### config.mk
export PLATFORM = ihp-sg13g2
export DESIGN_NAME = dmem_lsu
export DESIGN_NICKNAME = d
export VERILOG_FILES = /design/src/rtl/dmem_lsu.sv
export SDC_FILE = /design/constraint.sdc
export NUM_CORES = 1
export LEC_CHECK = 0
export BUFFER_PORTS_ARGS = -buffer_cell sg13g2_buf_2
export CAP_MARGIN = 20
export CELL_PAD_IN_SITES_DETAIL_PLACEMENT = 1
export CELL_PAD_IN_SITES_GLOBAL_PLACEMENT = 1
export CORE_MARGIN = 24
export CORE_UTILIZATION = 37
export DETAILED_ROUTE_END_ITERATION = 7
export GPL_ROUTABILITY_DRIVEN = 1
export GPL_TIMING_DRIVEN = 0
export PLACE_DENSITY_LB_ADDON = 0.3
export SYNTH_ARGS = -nofsm -noshare
export SYNTH_HDL_FRONTEND = slang
export SYNTH_SLANG_ARGS = --single-unit
### constraint.sdc
create_clock -name clk -period 1.1 [get_ports clk]
set_clock_uncertainty 0.15 [all_clocks]
set_input_delay 0.055 -clock clk [delete_from_list [all_inputs] [get_ports clk]]
set_output_delay 0.055 -clock clk [all_outputs]
set_load 0.05 [all_outputs]
### src/rtl/dmem_lsu.sv
// dmem_lsu: load/store unit between the pipeline MEM stage and a word-wide data memory.
// Byte/half/word loads with sign or zero extension; sub-word stores use read-modify-write.
// One request in flight at a time. The pipeline stalls while req_ready is low.
//
// Ports
//   clk, rst                  clock and synchronous active-high reset
//   req_valid/req_ready       request handshake; accepted only in the idle state
//   req_we, req_size          1 = store; size 00 = byte, 01 = half, 10 = word, 11 = illegal
//   req_unsigned              zero-extend loads when 1, sign-extend when 0
//   req_addr, req_wdata       byte address and right-aligned store data
//   resp_valid/err/rdata      one-cycle completion pulse with error flag and load result
//   mem_addr/wdata/we/rdata   word-aligned memory port; mem_rdata is combinational
module dmem_lsu #(
  parameter int unsigned ADDR_W        = 32,
  parameter bit          MISALIGN_TRAP = 1'b1
) (
  input  logic              clk,
  input  logic              rst,
  input  logic              req_valid,
  output logic              req_ready,
  input  logic              req_we,
  input  logic [1:0]        req_size,
  input  logic              req_unsigned,
  input  logic [ADDR_W-1:0] req_addr,
  input  logic [31:0]       req_wdata,
  output logic              resp_valid,
  output logic              resp_err,
  output logic [31:0]       resp_rdata,
  output logic [ADDR_W-1:0] mem_addr,
  output logic [31:0]       mem_wdata,
  output logic              mem_we,
  input  logic [31:0]       mem_rdata
);

  typedef enum logic [1:0] {StIdle, StRd, StWr, StResp} state_e;

  state_e state_q, state_d;

  logic              we_q;
  logic [1:0]        size_q;
  logic              uns_q;
  logic [ADDR_W-1:0] addr_q;
  logic [31:0]       wdata_q;
  logic [31:0]       word_q;
  logic              err_q;

  logic              illegal, misalign, req_err;
  logic [ADDR_W-1:0] addr_eff;

  // Request decode: errors and the effective address when misalignment is not trapped.
  always_comb begin
    illegal  = (req_size == 2'b11);
    misalign = ((req_size == 2'b01) && req_addr[0]) ||
               ((req_size == 2'b10) && (req_addr[1:0] != 2'b00));
    req_err  = illegal || (MISALIGN_TRAP && misalign);
    addr_eff = req_addr;
    if (!MISALIGN_TRAP) begin
      if (req_size == 2'b01) addr_eff[0] = 1'b0;
      if (req_size == 2'b10) addr_eff[1:0] = 2'b00;
    end
  end

  always_ff @(posedge clk) begin
    if (rst) begin
      state_q <= StIdle;
      we_q    <= 1'b0;
      size_q  <= 2'b00;
      uns_q   <= 1'b0;
      addr_q  <= '0;
      wdata_q <= 32'h0;
      word_q  <= 32'h0;
      err_q   <= 1'b0;
    end else begin
      state_q <= state_d;
      if ((state_q == StIdle) && req_valid) begin
        we_q    <= req_we;
        size_q  <= req_size;
        uns_q   <= req_unsigned;
        addr_q  <= addr_eff;
        wdata_q <= req_wdata;
        err_q   <= req_err;
      end
      if (state_q == StRd) word_q <= mem_rdata;
    end
  end

  always_comb begin
    state_d = state_q;
    unique case (state_q)
      StIdle: begin
        if (req_valid) begin
          if (req_err)                               state_d = StResp;
          else if (!req_we || (req_size != 2'b10))   state_d = StRd;
          else                                       state_d = StWr;
        end
      end
      StRd:    state_d = we_q ? StWr : StResp;
      StWr:    state_d = StResp;
      StResp:  state_d = StIdle;
      default: state_d = StIdle;
    endcase
  end

  logic [7:0]  byte_sel;
  logic [15:0] half_sel;
  logic [31:0] load_val;
  logic [31:0] merged;

  // Lane extraction for loads and lane replacement for sub-word stores (little-endian).
  always_comb begin
    byte_sel = word_q[{addr_q[1:0], 3'b000} +: 8];
    half_sel = word_q[{addr_q[1], 4'b0000} +: 16];
    unique case (size_q)
      2'b00:   load_val = uns_q ? {24'h0, byte_sel} : {{24{byte_sel[7]}}, byte_sel};
      2'b01:   load_val = uns_q ? {16'h0, half_sel} : {{16{half_sel[15]}}, half_sel};
      default: load_val = word_q;
    endcase

    merged = word_q;
    unique case (size_q)
      2'b00:   merged[{addr_q[1:0], 3'b000} +: 8] = wdata_q[7:0];
      2'b01:   merged[{addr_q[1], 4'b0000} +: 16] = wdata_q[15:0];
      default: merged = wdata_q;
    endcase
  end

  always_comb begin
    req_ready  = (state_q == StIdle);
    resp_valid = (state_q == StResp);
    resp_err   = resp_valid && err_q;
    resp_rdata = (resp_valid && !we_q && !err_q) ? load_val : 32'h0;
    mem_addr   = {addr_q[ADDR_W-1:2], 2'b00};
    // Gating with rst drops the write if reset lands on the WR cycle.
    mem_we     = (state_q == StWr) && !rst;
    mem_wdata  = (state_q == StWr) ? merged : 32'h0;
  end

endmodule

* Yosys cells after proc, flatten, opt, wreduce, memory -nomap -nowiden *
Cells that the tools add are included.

word-level totals
  register bits = 103
  input port bits = 103
  output and inout port bits = 100
  logic and storage cells = 55

operators by class
  add/sub/neg operators = 2
  equal/unequal tests = 9
  shift-type cells = 6
  mux-type cells = 13
  reduce and logical (&&, ||, !) cells = 17

operators by type and width
  cell                                                    number
  2-to-1 mux 32 bit                                       4
  one-hot mux 32 bit (2 select lines)                     2
  bitwise mux 32 bit                                      2
  variable shift 16 x 7 -> 32 bit (first input constant)  1
  variable shift 8 x 7 -> 32 bit (first input constant)   1
  indexed part select 16 x 7 -> 32 bit                    1
  indexed part select 32 x 6 -> 16 bit                    1
  indexed part select 32 x 6 -> 8 bit                     1
  indexed part select 8 x 7 -> 32 bit                     1
  negator 5 -> 7 bit                                      2
  == test 2 bit (second input constant)                   4
  one-hot mux 2 bit (4 select lines)                      1
  logical AND 1 bit                                       7
  == test 2 x 1 -> 1 bit (second input constant)          3
  2-to-1 mux 2 bit                                        3
  zero test 1 bit                                         4
  zero test 2 bit                                         2
  != test 2 bit (second input constant)                   2
  logical OR 1 bit                                        3
  nonzero test 2 bit                                      1
  2-to-1 mux 1 bit                                        1

* Logic depth before layout (Yosys ltp) *
Gate-level depths: netlist of run 1.

  depth after elaboration = 7
  depth in mapped cells = 8
  mapped depth without buffers = 4

* Worst setup path before layout of run 1 *
Ideal clock, no wire load.

  path type = register to output
  start point = reg addr_q[1]
  end point = out resp_rdata[15]
  arrival = 1.141 ns
  data required time = 0.895 ns
  setup slack = -0.246 ns
  cell stages (with the launch flop) = 8
  path buffers = 3
  path through = dfrbpq_1 buf_8 and2_1 buf_4 and2_1 buf_8 a22oi_1 o21ai_1

on the way
  cells in the longest elaborated chain, start to end = 4
  elaborated cells between the ends (all ways) = 6
  those cells by class = shift (2); mux (4)

RTL lines
  what                                                                                                RTL line  RTL
  start, declared                                                                                     42        logic [ADDR_W-1:0] addr_q;
  start signal, assigned                                                                              79        addr_q <= addr_eff;
  indexed part select 32 x 6 -> 16 bit / indexed part select 32 x 6 -> 8 bit (equally long branches)  112, 111
  2-to-1 mux 32 bit (on tied branches)                                                                115, 114
  one-hot mux 32 bit (2 select lines) *                                                               113       unique case (size_q)
  2-to-1 mux 32 bit *                                                                                 131       resp_rdata = (resp_valid && !we_q && !err_q) ? load_val : 32'h0;
  end, declared                                                                                       28        output logic [31:0] resp_rdata,

Every way passes the cells marked *; elsewhere a longest branch is shown, timed or not.

* Final worst setup path of run 1 *
  start point = reg addr_q[1]
  end point = out resp_rdata[10]

Same word-level chain as after synthesis.

==> out/metrics.yaml, run 1 <==
status: "complete, but fails checks"
violations: "fanout limit, setup timing"
fin_crit_sh_pct: 164.5
fp-row-count: 45
yosysWarnings: 1
crit_type: "reg2out"
rsz0062_at_grt: "yes"
syn_inst: 764
die_y_um: 222.6
detail-route-antenna-nets: 0
grt_use_total_pct: 12.79
io_buffers: 199
power.switching_uw: 3323
placed_area_mm2: 0.01479
clk_latency_ns: 0.30
fin_ws_ns: -0.7098
holdWs_ns: 0.08419
antenna_cells: 0
place.gp.congestion: 0.5580
grt_pass1_wl_mm: 68.70
io_pins: 203
hold_violations: 0
n_tap_cell: 0
final_area_mm2: 0.02255
numCtsBuffers: 17
path_max_fanout: 8
final_common_cell: "nand2_2"
layout-drive-gt1-share_pct: 54.53
route.detailed.drc: 0
grt_max_degree: 17
seqPwrFrac_pct: 43.5
crit_required_ns: 0.89
ys_ff_latch: 103
grt_pass1_vias: 8225
h-tree-depth: 4
metal2_length_mm: 31.00
clkTransAtPathRegs_ns: 0.03
start_kind: "flip-flop"
dp_hpwl_mm: 29.97
swShare_pct: 25.39
ys_seq_area_share_pct: 44.76
finalWirelength_mm: 59.07
synth_cell_type_count: 35
p_int_uw: 9764
end_kind: "output pin"
layout_min_cycle_time_ns: 1.810
fin_util_pct: 76.09
clkPwrFrac_pct: 26.4
setup_tns_ns: -65.17
final_cell_mix: "nand2_2 (181), buf_2 (162), a21oi_2 (141)"
routed-wl-metal3_mm: 22.00
grt-ovfl-total: 0
avgSynthCellArea_um2: 14.76
worstPathArrival_ns: 1.60
peakVddDrop_mv: 28.56
dieArea_mm2: 0.04953
power-per-cell-area_mw_per_mm2: 580.3
drv_cap: 0
wl_per_cell_um: 43.47
fin_nets: 1455
cts-root-buf: "buf_8"
cts.sinks: 103
drv_fanout: 1
drt_iter0_markers: 819
antenna_found_initial: 0
die_width_um: 222.6
cts_tree: "built"
netlist_area_mm2: 0.01127
clock_path_buffers: 2
pre_cts_slack_ns: -0.7144
leakagePower_uw: 0.5635
comb_power_share_pct: 30.1
hold_path.class: "in2reg"
worst_pin_slew_ns: 0.2882
wl_metal4_mm: 5.918
start_util_pct: 38.04
slew_headroom_pct: 88.51
setup_viol: 171
area_delta_synth_final_pct: 100.0
firstDrtPassIters: 7
drv_slew: 0
vias: 8829
core_mm2: 0.02964
viasPerCell: 6.497
timing.fmax_mhz: 552.6
-- registers in the layout (all words and copies together) (netlist names) --
register and flops:
addr_q 32, err_q 1, size_q 2, state_q 2, uns_q 1, wdata_q 32
we_q 1, word_q 32
-- timing repair --
| item | in CTS | in global routing |
|---|---|---|
| pin swaps | 78 | 128 |
| gates resized for setup | 303 | 338 |
| endpoints found under the setup margin | 159 | 171 |
| setup buffers | 65 | 67 |
| hold buffers | 102 | 0 |
| cloned | 0 | 0 |
| endpoints found under the hold margin | 103 | 0 |
-- path summary, 6_finish.rpt --
kind	startpoint	end	slack, ns	depth (start not counted)
hold reg to reg	addr_q[30]	addr_q[30]	0.15	2
hold / removal	req_valid	size_q[1]	0.08	6
setup reg to reg	state_q[0]	wdata_q[10]	-0.35	12
setup / recovery	addr_q[1]	resp_rdata[10]	-0.71	10
-- power by group through the flow --
stage	Combinational (uW)	Clock [uW]	Sequential [uW]
final	3940	3460	5690
after global routing	4080	3610	5710
after CTS	2760	3430	5630
after detailed placement	1870	0	5670
after global placement	1750	0	5660
after floorplan	1280	0	5570
-- through the flow --
| stage | std cells | power, uW |
|---|---|---|
| global placement | 1066 | 7418 |
| CTS | 1307 | 11830 |
| floorplan | 867 | 6849 |
| detailed placement | 1119 | 7537 |
| finish | 1359 | 13090 |
| global route | 1359 | 13400 |
-- area by class of cell --
cell class                 count  area (um^2)
buffer                        91         1742
clock buffer                  17        749.3
clock inverter                 9        48.99
fill                        1682         7085
inverter                       5        70.76
multi-input combinational    554         6310
sequential                   103         5064
tie                          105        762.0
timing repair buffer         475         7806
-- cells by family (layout without fill, tap and decap cells) --
kind of cell | count (synthesis) | after routing | synth area share (%)
buf+inv | 105 | 597 | 11.49
flops | 103 | 103 | 44.76
other cells | 2 | 105 | 0.1288
mux | 8 | 8 | 1.288
simple gates | 331 | 331 | 23.71
compound gates | 215 | 215 | 18.62
-- cells in the mapped netlist --
cell type,n,area share [%]
a21o_1,1,0.11
a21oi_1,135,11
a21oi_2,12,1.5
a221oi_1,2,0.26
a22oi_1,39,3.8
and2_1,9,0.72
and3_1,8,0.90
and4_1,1,0.13
buf_1,51,3.3
buf_16,4,1.6
buf_2,19,1.5
buf_4,8,1.0
buf_8,18,3.8
dfrbpq_1,103,45
inv_1,3,0.14
inv_2,2,0.13
mux2_1,8,1.3
nand2_1,235,15
nand2_2,11,1.1
nand2b_1,6,0.48
nand2b_2,2,0.26
nand3_1,22,1.8
nand3b_1,2,0.23
nand4_1,1,0.097
nor2_1,8,0.52
nor2_2,1,0.097
nor2b_1,12,0.97
nor2b_2,1,0.11
nor3_1,3,0.24
nor3_2,4,0.58
nor4_1,1,0.097
o21ai_1,26,2.1
or2_1,4,0.32
tiehi,1,0.064
tielo,1,0.064
-- metal layers --
metal | global-route usage [%] | part of all wire [%]
Metal2 | 34.06 | 52
Metal5 | 0 | 0.26
Metal4 | 0.8611 | 10
Metal3 | 18.10 | 37
-- critical path, stage by stage, from the launching register on --
cell      delay [ns]
dfrbpq_2        0.20
buf_2           0.09
buf_8           0.08
buf_16          0.07
and2_2          0.13
and2_1          0.13
buf_8           0.09
buf_8           0.07
a22oi_1         0.08
o21ai_1         0.18
buf_4           0.19
(Power assumes the default switching activity.)
==> inputs of run 2 (changes only) <==
Settings changed: BUFFER_PORTS_ARGS -buffer_cell sg13g2_buf_2 to -buffer_cell sg13g2_buf_1.
==> run 2 against run 1 <==
  * Design area fell by 2.8%
  * Hold slack got worse by 0.027 ns
  * Combinational power decreased by 7.1%
  * Clock-buffer cell count grew 6
  * First-iteration DRC count fell by 11%
  * The flow still finishes with violations (fanout limit, setup timing)
  * Largest power group unchanged
  * Routed wire length down 5.5%
  * Critical endpoint is now resp_rdata[14]
  * Sequential cell count did not move
==> out/metrics.yaml, run 2 (synthesized netlist as in run 1, its figures left out) <==
worst_path_max_delay_cell: "dfrbpq_2"
final_common_cell: "buf_1"
slew_headroom_pct: 87.89  # -0.62 points
timing.fmax_mhz: 527.6  # -4.5%
fp-row-count: 45  # unchanged
crit_family: "buffers and inverters"
io_buffers: 199  # unchanged
vias: 8429  # -4.5%
hold_violations: 0  # unchanged
cts_tree: "built"
holdWs_ns: 0.05724  # -0.02695 ns
grt_pass1_vias: 8096  # -1.6%
dieArea_mm2: 0.04953  # unchanged
worstPathArrival_ns: 1.69  # +0.09 ns
finalWirelength_mm: 55.85  # -5.5%
drv_cap: 0  # unchanged
clkTransAtPathRegs_ns: 0.03  # about the same
crit_chain: "buf_8 > buf_16 > buf_16 > o21ai_1 > buf_4 > buf_8 > buf_16 > a22oi_1 > o21ai_1 > buf_4"
cts-root-buf: "buf_8"
wl_metal4_mm: 5.001  # -15%
violations: "fanout limit, setup timing"
r2r_end: "wdata_q[11]"
fin_crit_sh_pct: 172.3  # +7.8 points
routed-wl-metal3_mm: 21.79  # -0.98%
rr_worst_depth: 12  # unchanged
grt-ovfl-total: 0  # unchanged
power-per-cell-area_mw_per_mm2: 588.9  # +1.5%
detail-route-antenna-nets: 0  # unchanged
whs_path_depth: 6  # unchanged
status: "complete, but fails checks"
numCtsBuffers: 17  # unchanged
drv_fanout: 1  # unchanged
worst_pin_slew_ns: 0.3037  # +0.01551 ns
path_max_fanout: 8  # unchanged
setup_viol: 156  # -8.8%
start_kind: "flip-flop"
grt_use_total_pct: 12.53  # -0.26 points
cp_num_buf_inv: 7  # +1
die_width_um: 222.6  # unchanged
crit_required_ns: 0.89  # about the same
route.detailed.drc: 0  # unchanged
n_tap_cell: 0  # unchanged
metal2_length_mm: 28.99  # -6.5%
crit_type: "reg2out"
firstDrtPassIters: 5  # -2
h-tree-depth: 4  # unchanged
dp_hpwl_mm: 29.42  # -1.9%
grt_pass1_wl_mm: 67.47  # -1.8%
final_area_mm2: 0.02193  # -2.8%
viasPerCell: 6.239  # -4.0%
grt_max_degree: 17  # unchanged
dp.cells: 1119  # unchanged
drt_iter0_markers: 729  # -11%
leakagePower_uw: 0.5955  # +5.7%
io_pins: 203  # unchanged
hold_start: "req_valid"
clock_path_buffers: 2  # unchanged
cts.sinks: 103  # unchanged
clk_latency_ns: 0.30  # about the same
instances_no_fill: 1351  # -0.59%
peakVddDrop_mv: 12.75  # -55%
core_mm2: 0.02964  # unchanged
placed_area_mm2: 0.01443  # -2.4%
die_y_um: 222.6  # unchanged
fin_nets: 1441  # -0.96%
rsz0062_at_grt: "yes"
hold-path-endpoint: "addr_q[2]"
layout-drive-gt1-share_pct: 39.08  # -15 points
drv_slew: 0  # unchanged
start_util_pct: 38.04  # unchanged
critPathMaxStageDelay_ns: 0.21  # about the same
crit_top_cell: "buf_16"
final_cell_mix: "buf_1 (230), nand2_2 (140), a21oi_2 (115)"
antenna_found_initial: 0  # unchanged
area_delta_synth_final_pct: 94.48
hold_path.class: "in2reg"
largest_registers: "addr_q (32), wdata_q (32), word_q (32)"
fin_util_pct: 73.98  # -2.1 points
r2r_start: "state_q[0]"
end_kind: "output pin"
reg2reg_setup_slack_ns: -0.31  # +0.04 ns
antenna_cells: 0  # unchanged
fin_ws_ns: -0.7954  # -0.08566 ns
layout_min_cycle_time_ns: 1.895  # +0.08566 ns
wl_per_cell_um: 41.34  # -4.9%
place.gp.congestion: 0.5616  # +0.65%
power.total_uw: 12910  # -1.3%
## run 2: changes by cell type in the layout (fill, tap and decap cells not counted), sizes merged
cell | previous run | this run
buf | 481 | 472
dlygate4sd3 | 102 | 103
## run 2: layout make-up
class	count	area (um^2)
Timing Repair Buffer	462	7668
Clock buffer	23	792.9
Clock inverter	9	48.99
Buffer	90	1542
Fill cell	1736	7711
Inverter	5	50.80
Tie cell	105	762.0
Multi-Input combinational cell	554	6004
Sequential cell	103	5059
## run 2: per-layer routing
layer   GRT usage [%]  vias to the layer above  part of all wire (%)
Metal4          1.184                       12                   9.0
Metal3          17.76                      518                    39
Metal2          32.99                     4215                    52
Metal5              0                        -                  0.13
Metal1              -                     3684                     -
## run 2: per-stage QoR
stage | worst slack, ns | setup TNS [ns]
final | -0.7954 | -60.07
after global routing | -0.8767 | -69.76
after CTS | -0.6103 | -60.09
after detailed placement | -0.6778 | -58.45
after global placement | -0.2763 | -19.06
after floorplan | -0.2050 | -12.53
## run 2: report_power, final
group	switching, uW	internal, uW
logic	1690	1970
registers	246	5430
clock network	1300	2270
## run 2: repair_timing
action                                  in CTS  in global routing
hold endpoints to repair                   103                  6
setup buffers                               64                 52
pin swaps                                   68                 59
endpoints found under the setup margin     161                170
hold buffers                               102                  2
gates resized for setup                    410                222
## run 2: worst register-to-register path, stage by stage (launching register included)
cell      delay [ns]
dfrbpq_2        0.21
buf_2           0.09
buf_8           0.08
nor2_2          0.06
and2_1          0.12
buf_8           0.08
buf_8           0.07
buf_16          0.07
buf_16          0.07
buf_16          0.07
buf_16          0.07
nand2_2         0.07
a21oi_2         0.08
## run 2: how the worst max path moves through the flow
stage,from,slack (ns),cells past startpoint,to
floorplan,addr_q[1],-0.20,6,resp_rdata[28]
detailed placement,state_q[0],-0.68,10,addr_q[26]
CTS,addr_q[1],-0.61,9,resp_rdata[8]
finish,addr_q[1],-0.80,10,resp_rdata[14]
global route,addr_q[1],-0.88,10,resp_rdata[14]
global placement,word_q[15],-0.28,7,resp_rdata[11]
==> inputs of run 3 (changes only) <==
Settings changed: GPL_TIMING_DRIVEN 0 to not set.
==> run 3 against run 2 <==
  * The flow still finishes with violations (fanout limit, setup timing)
  * Sequential share of layout area rose by 1.9 points
  * Critical path depth is 3 lower
  * Cell count shrank 3.8%
  * Maximum frequency rose by 11%
  * Routed wire length fell by 18%
  * Worst setup slack gained 0.19 ns
  * Register-to-register slack improved by 0.10 ns
  * Critical path type unchanged
  * Largest power group unchanged
==> out/metrics.yaml, run 3 (synthesized netlist as in run 1, its figures left out) <==
violations: "fanout limit, setup timing"
holdWs_ns: 0.1450  # +0.08775 ns
r2r_end: "addr_q[21]"
place.gp.congestion: 0.5529  # -1.5%
seqPwrFrac_pct: 46.9  # +2.9 points
viasPerCell: 5.811  # -6.9%
io_buffers: 200  # +0.50%
cts-root-buf: "buf_8"
cts_tree: "built"
final_common_cell: "buf_1"
dp_hpwl_mm: 29.50  # +0.28%
clk_latency_ns: 0.30  # about the same
hold_violations: 0  # unchanged
timing.fmax_mhz: 586.8  # +11%
vias: 7549  # -10%
fin_ws_ns: -0.6041  # +0.1913 ns
critPathMaxStageDelay_ns: 0.22  # about the same
metal4_usage_pct: 0.5562  # -0.63 points
wl_per_cell_um: 35.13  # -15%
grt_pass1_wl_mm: 60.68  # -10%
die_width_um: 222.6  # unchanged
grt_use_total_pct: 11.07  # -1.5 points
end_kind: "output pin"
die_y_um: 222.6  # unchanged
drv_fanout: 1  # unchanged
clkPwrFrac_pct: 28.0  # +0.3 points
firstDrtPassIters: 4  # -1
status: "complete, but fails checks"
crit_required_ns: 0.89  # about the same
peakVddDrop_mv: 17.71  # +39%
h-tree-depth: 4  # unchanged
finalWirelength_mm: 45.64  # -18%
whs_path_depth: 4  # -2
p_int_uw: 9166  # -5.2%
numCtsBuffers: 17  # unchanged
antenna_found_initial: 0  # unchanged
grt_max_degree: 17  # unchanged
power.switching_uw: 2883  # -11%
final_cell_mix: "buf_1 (216), a21oi_2 (136), nand2_2 (135)"
slew_headroom_pct: 88.97  # +1.1 points
drv_slew: 0  # unchanged
core_mm2: 0.02964  # unchanged
hold_path.class: "in2reg"
dp.cells: 1129  # +0.89%
cts.sinks: 103  # unchanged
clkTransAtPathRegs_ns: 0.03  # about the same
placed_area_mm2: 0.01545  # +7.1%
start_util_pct: 38.04  # unchanged
use_metal3_pct: 16.39  # -1.4 points
worst_path_max_delay_cell: "o21ai_1"
reg2reg_setup_slack_ns: -0.21  # +0.10 ns
path_max_fanout: 8  # unchanged
grt-ovfl-total: 0  # unchanged
final_area_mm2: 0.02025  # -7.7%
busiest_layer: "Metal2"
setup_viol: 169  # +8.3%
fin_nets: 1395  # -3.2%
cp-startpoint: "addr_q[1]"
rsz0062_at_grt: "yes"
start_kind: "flip-flop"
hold_start: "req_addr[25]"
route.detailed.drc: 0  # unchanged
drv_cap: 0  # unchanged
dieArea_mm2: 0.04953  # unchanged
rr_worst_depth: 9  # -3
power.total_uw: 12050  # -6.7%
fin_crit_sh_pct: 154.9  # -17 points
hold-path-endpoint: "addr_q[25]"
layout-drive-gt1-share_pct: 38.72  # -0.36 points
n_tap_cell: 0  # unchanged
setup_tns_ns: -44.60  # +15.47 ns
grt_pass1_vias: 7656  # -5.4%
worst_pin_slew_ns: 0.2765  # -0.02725 ns
swShare_pct: 23.92  # -1.2 points
r2r_start: "state_q[0]"
area_delta_synth_final_pct: 79.59
crit_chain: "buf_2 > o21ai_1 > buf_1 > a22oi_1 > o21ai_1 > buf_2 > buf_8"
largest_registers: "addr_q (32), wdata_q (32), word_q (32)"
detail-route-antenna-nets: 0  # unchanged
crit_type: "reg2out"
io_pins: 203  # unchanged
use_metal2_pct: 28.78  # -4.2 points
clock_path_buffers: 2  # unchanged
drt_iter0_markers: 523  # -28%
antenna_cells: 0  # unchanged
instances_no_fill: 1299  # -3.8%
comb_power_share_pct: 25.1  # -3.3 points
fp-row-count: 45  # unchanged
leakagePower_uw: 0.6680  # +12%
layout_min_cycle_time_ns: 1.704  # -0.1913 ns
power-per-cell-area_mw_per_mm2: 595.1  # +1.0%
worstPathArrival_ns: 1.50  # -0.19 ns
-- run 3: cell types whose count changed in the layout (fill, tap and decap cells not counted), moves of 9 or more --
| cell | change |
|---|---|
| buf_1 | -14 |
| buf_4 | -26 |
| buf_16 | -35 |
| a21oi_2 | +21 |
| a21oi_1 | -21 |
| buf_2 | +15 |
| buf_8 | +9 |
-- run 3: power by group through the flow --
stage / Combinational, uW / Clock [uW] / Sequential [uW]
CTS: 2580 / 3420 / 5630
global route: 3190 / 3580 / 5660
floorplan: 1280 / 0 / 5570
global placement: 1830 / 0 / 5650
finish: 3020 / 3380 / 5650
detailed placement: 1880 / 0 / 5660
-- run 3: repair_timing --
action / CTS / global route
setup buffers: 28 / 23
endpoints found under the hold margin: 103 / 0
gates resized for setup: 177 / 130
hold buffers: 102 / 0
setup endpoints to repair: 169 / 161
cloned: 0 / 0
pin swaps: 64 / 38
-- run 3: area by class of cell --
type / instances / area [um^2]
Clock buffer: 17 / 749.3
Fill cell: 1818 / 9390
Multi-Input combinational cell: 554 / 6082
Clock inverter: 9 / 48.99
Sequential cell: 103 / 5057
Timing Repair Buffer: 506 / 7519
Inverter: 5 / 30.84
Tie cell: 105 / 762.0
-- run 3: worst max path at each step --
| stage | endpoint | slack [ns] | cells past startpoint |
|---|---|---|---|
| 2_1_floorplan | resp_rdata[28] | -0.20 | 6 |
| 3_3_place_gp | resp_rdata[20] | -0.13 | 7 |
| 3_5_place_dp | resp_rdata[29] | -0.18 | 7 |
| 4_1_cts | resp_rdata[8] | -0.48 | 8 |
| 5_1_grt | mem_wdata[12] | -0.68 | 7 |
| 6_report | resp_rdata[11] | -0.60 | 7 |
-- run 3: through the flow --
stage | util [%] | worst slack, ns
final | 68.32 | -0.6041
after global routing | 68.32 | -0.6759
after CTS | 65.32 | -0.4787
after detailed placement | 52.14 | -0.1750
after global placement | 52.12 | -0.1261
after floorplan | - | -0.2050
-- run 3: critical path: cells and delay by family, from the launching register on --
family	cells	cell delay, ns
AOI/OAI and AO/OA	3	0.50
buffers and inverters	4	0.50
DFF	1	0.20
-- run 3: layer usage --
metal   up-vias  wire length [um]
Metal1     3589                 -
Metal2     3673             25030
Metal3      278             18190
Metal4        9              2347
Metal5        -                74
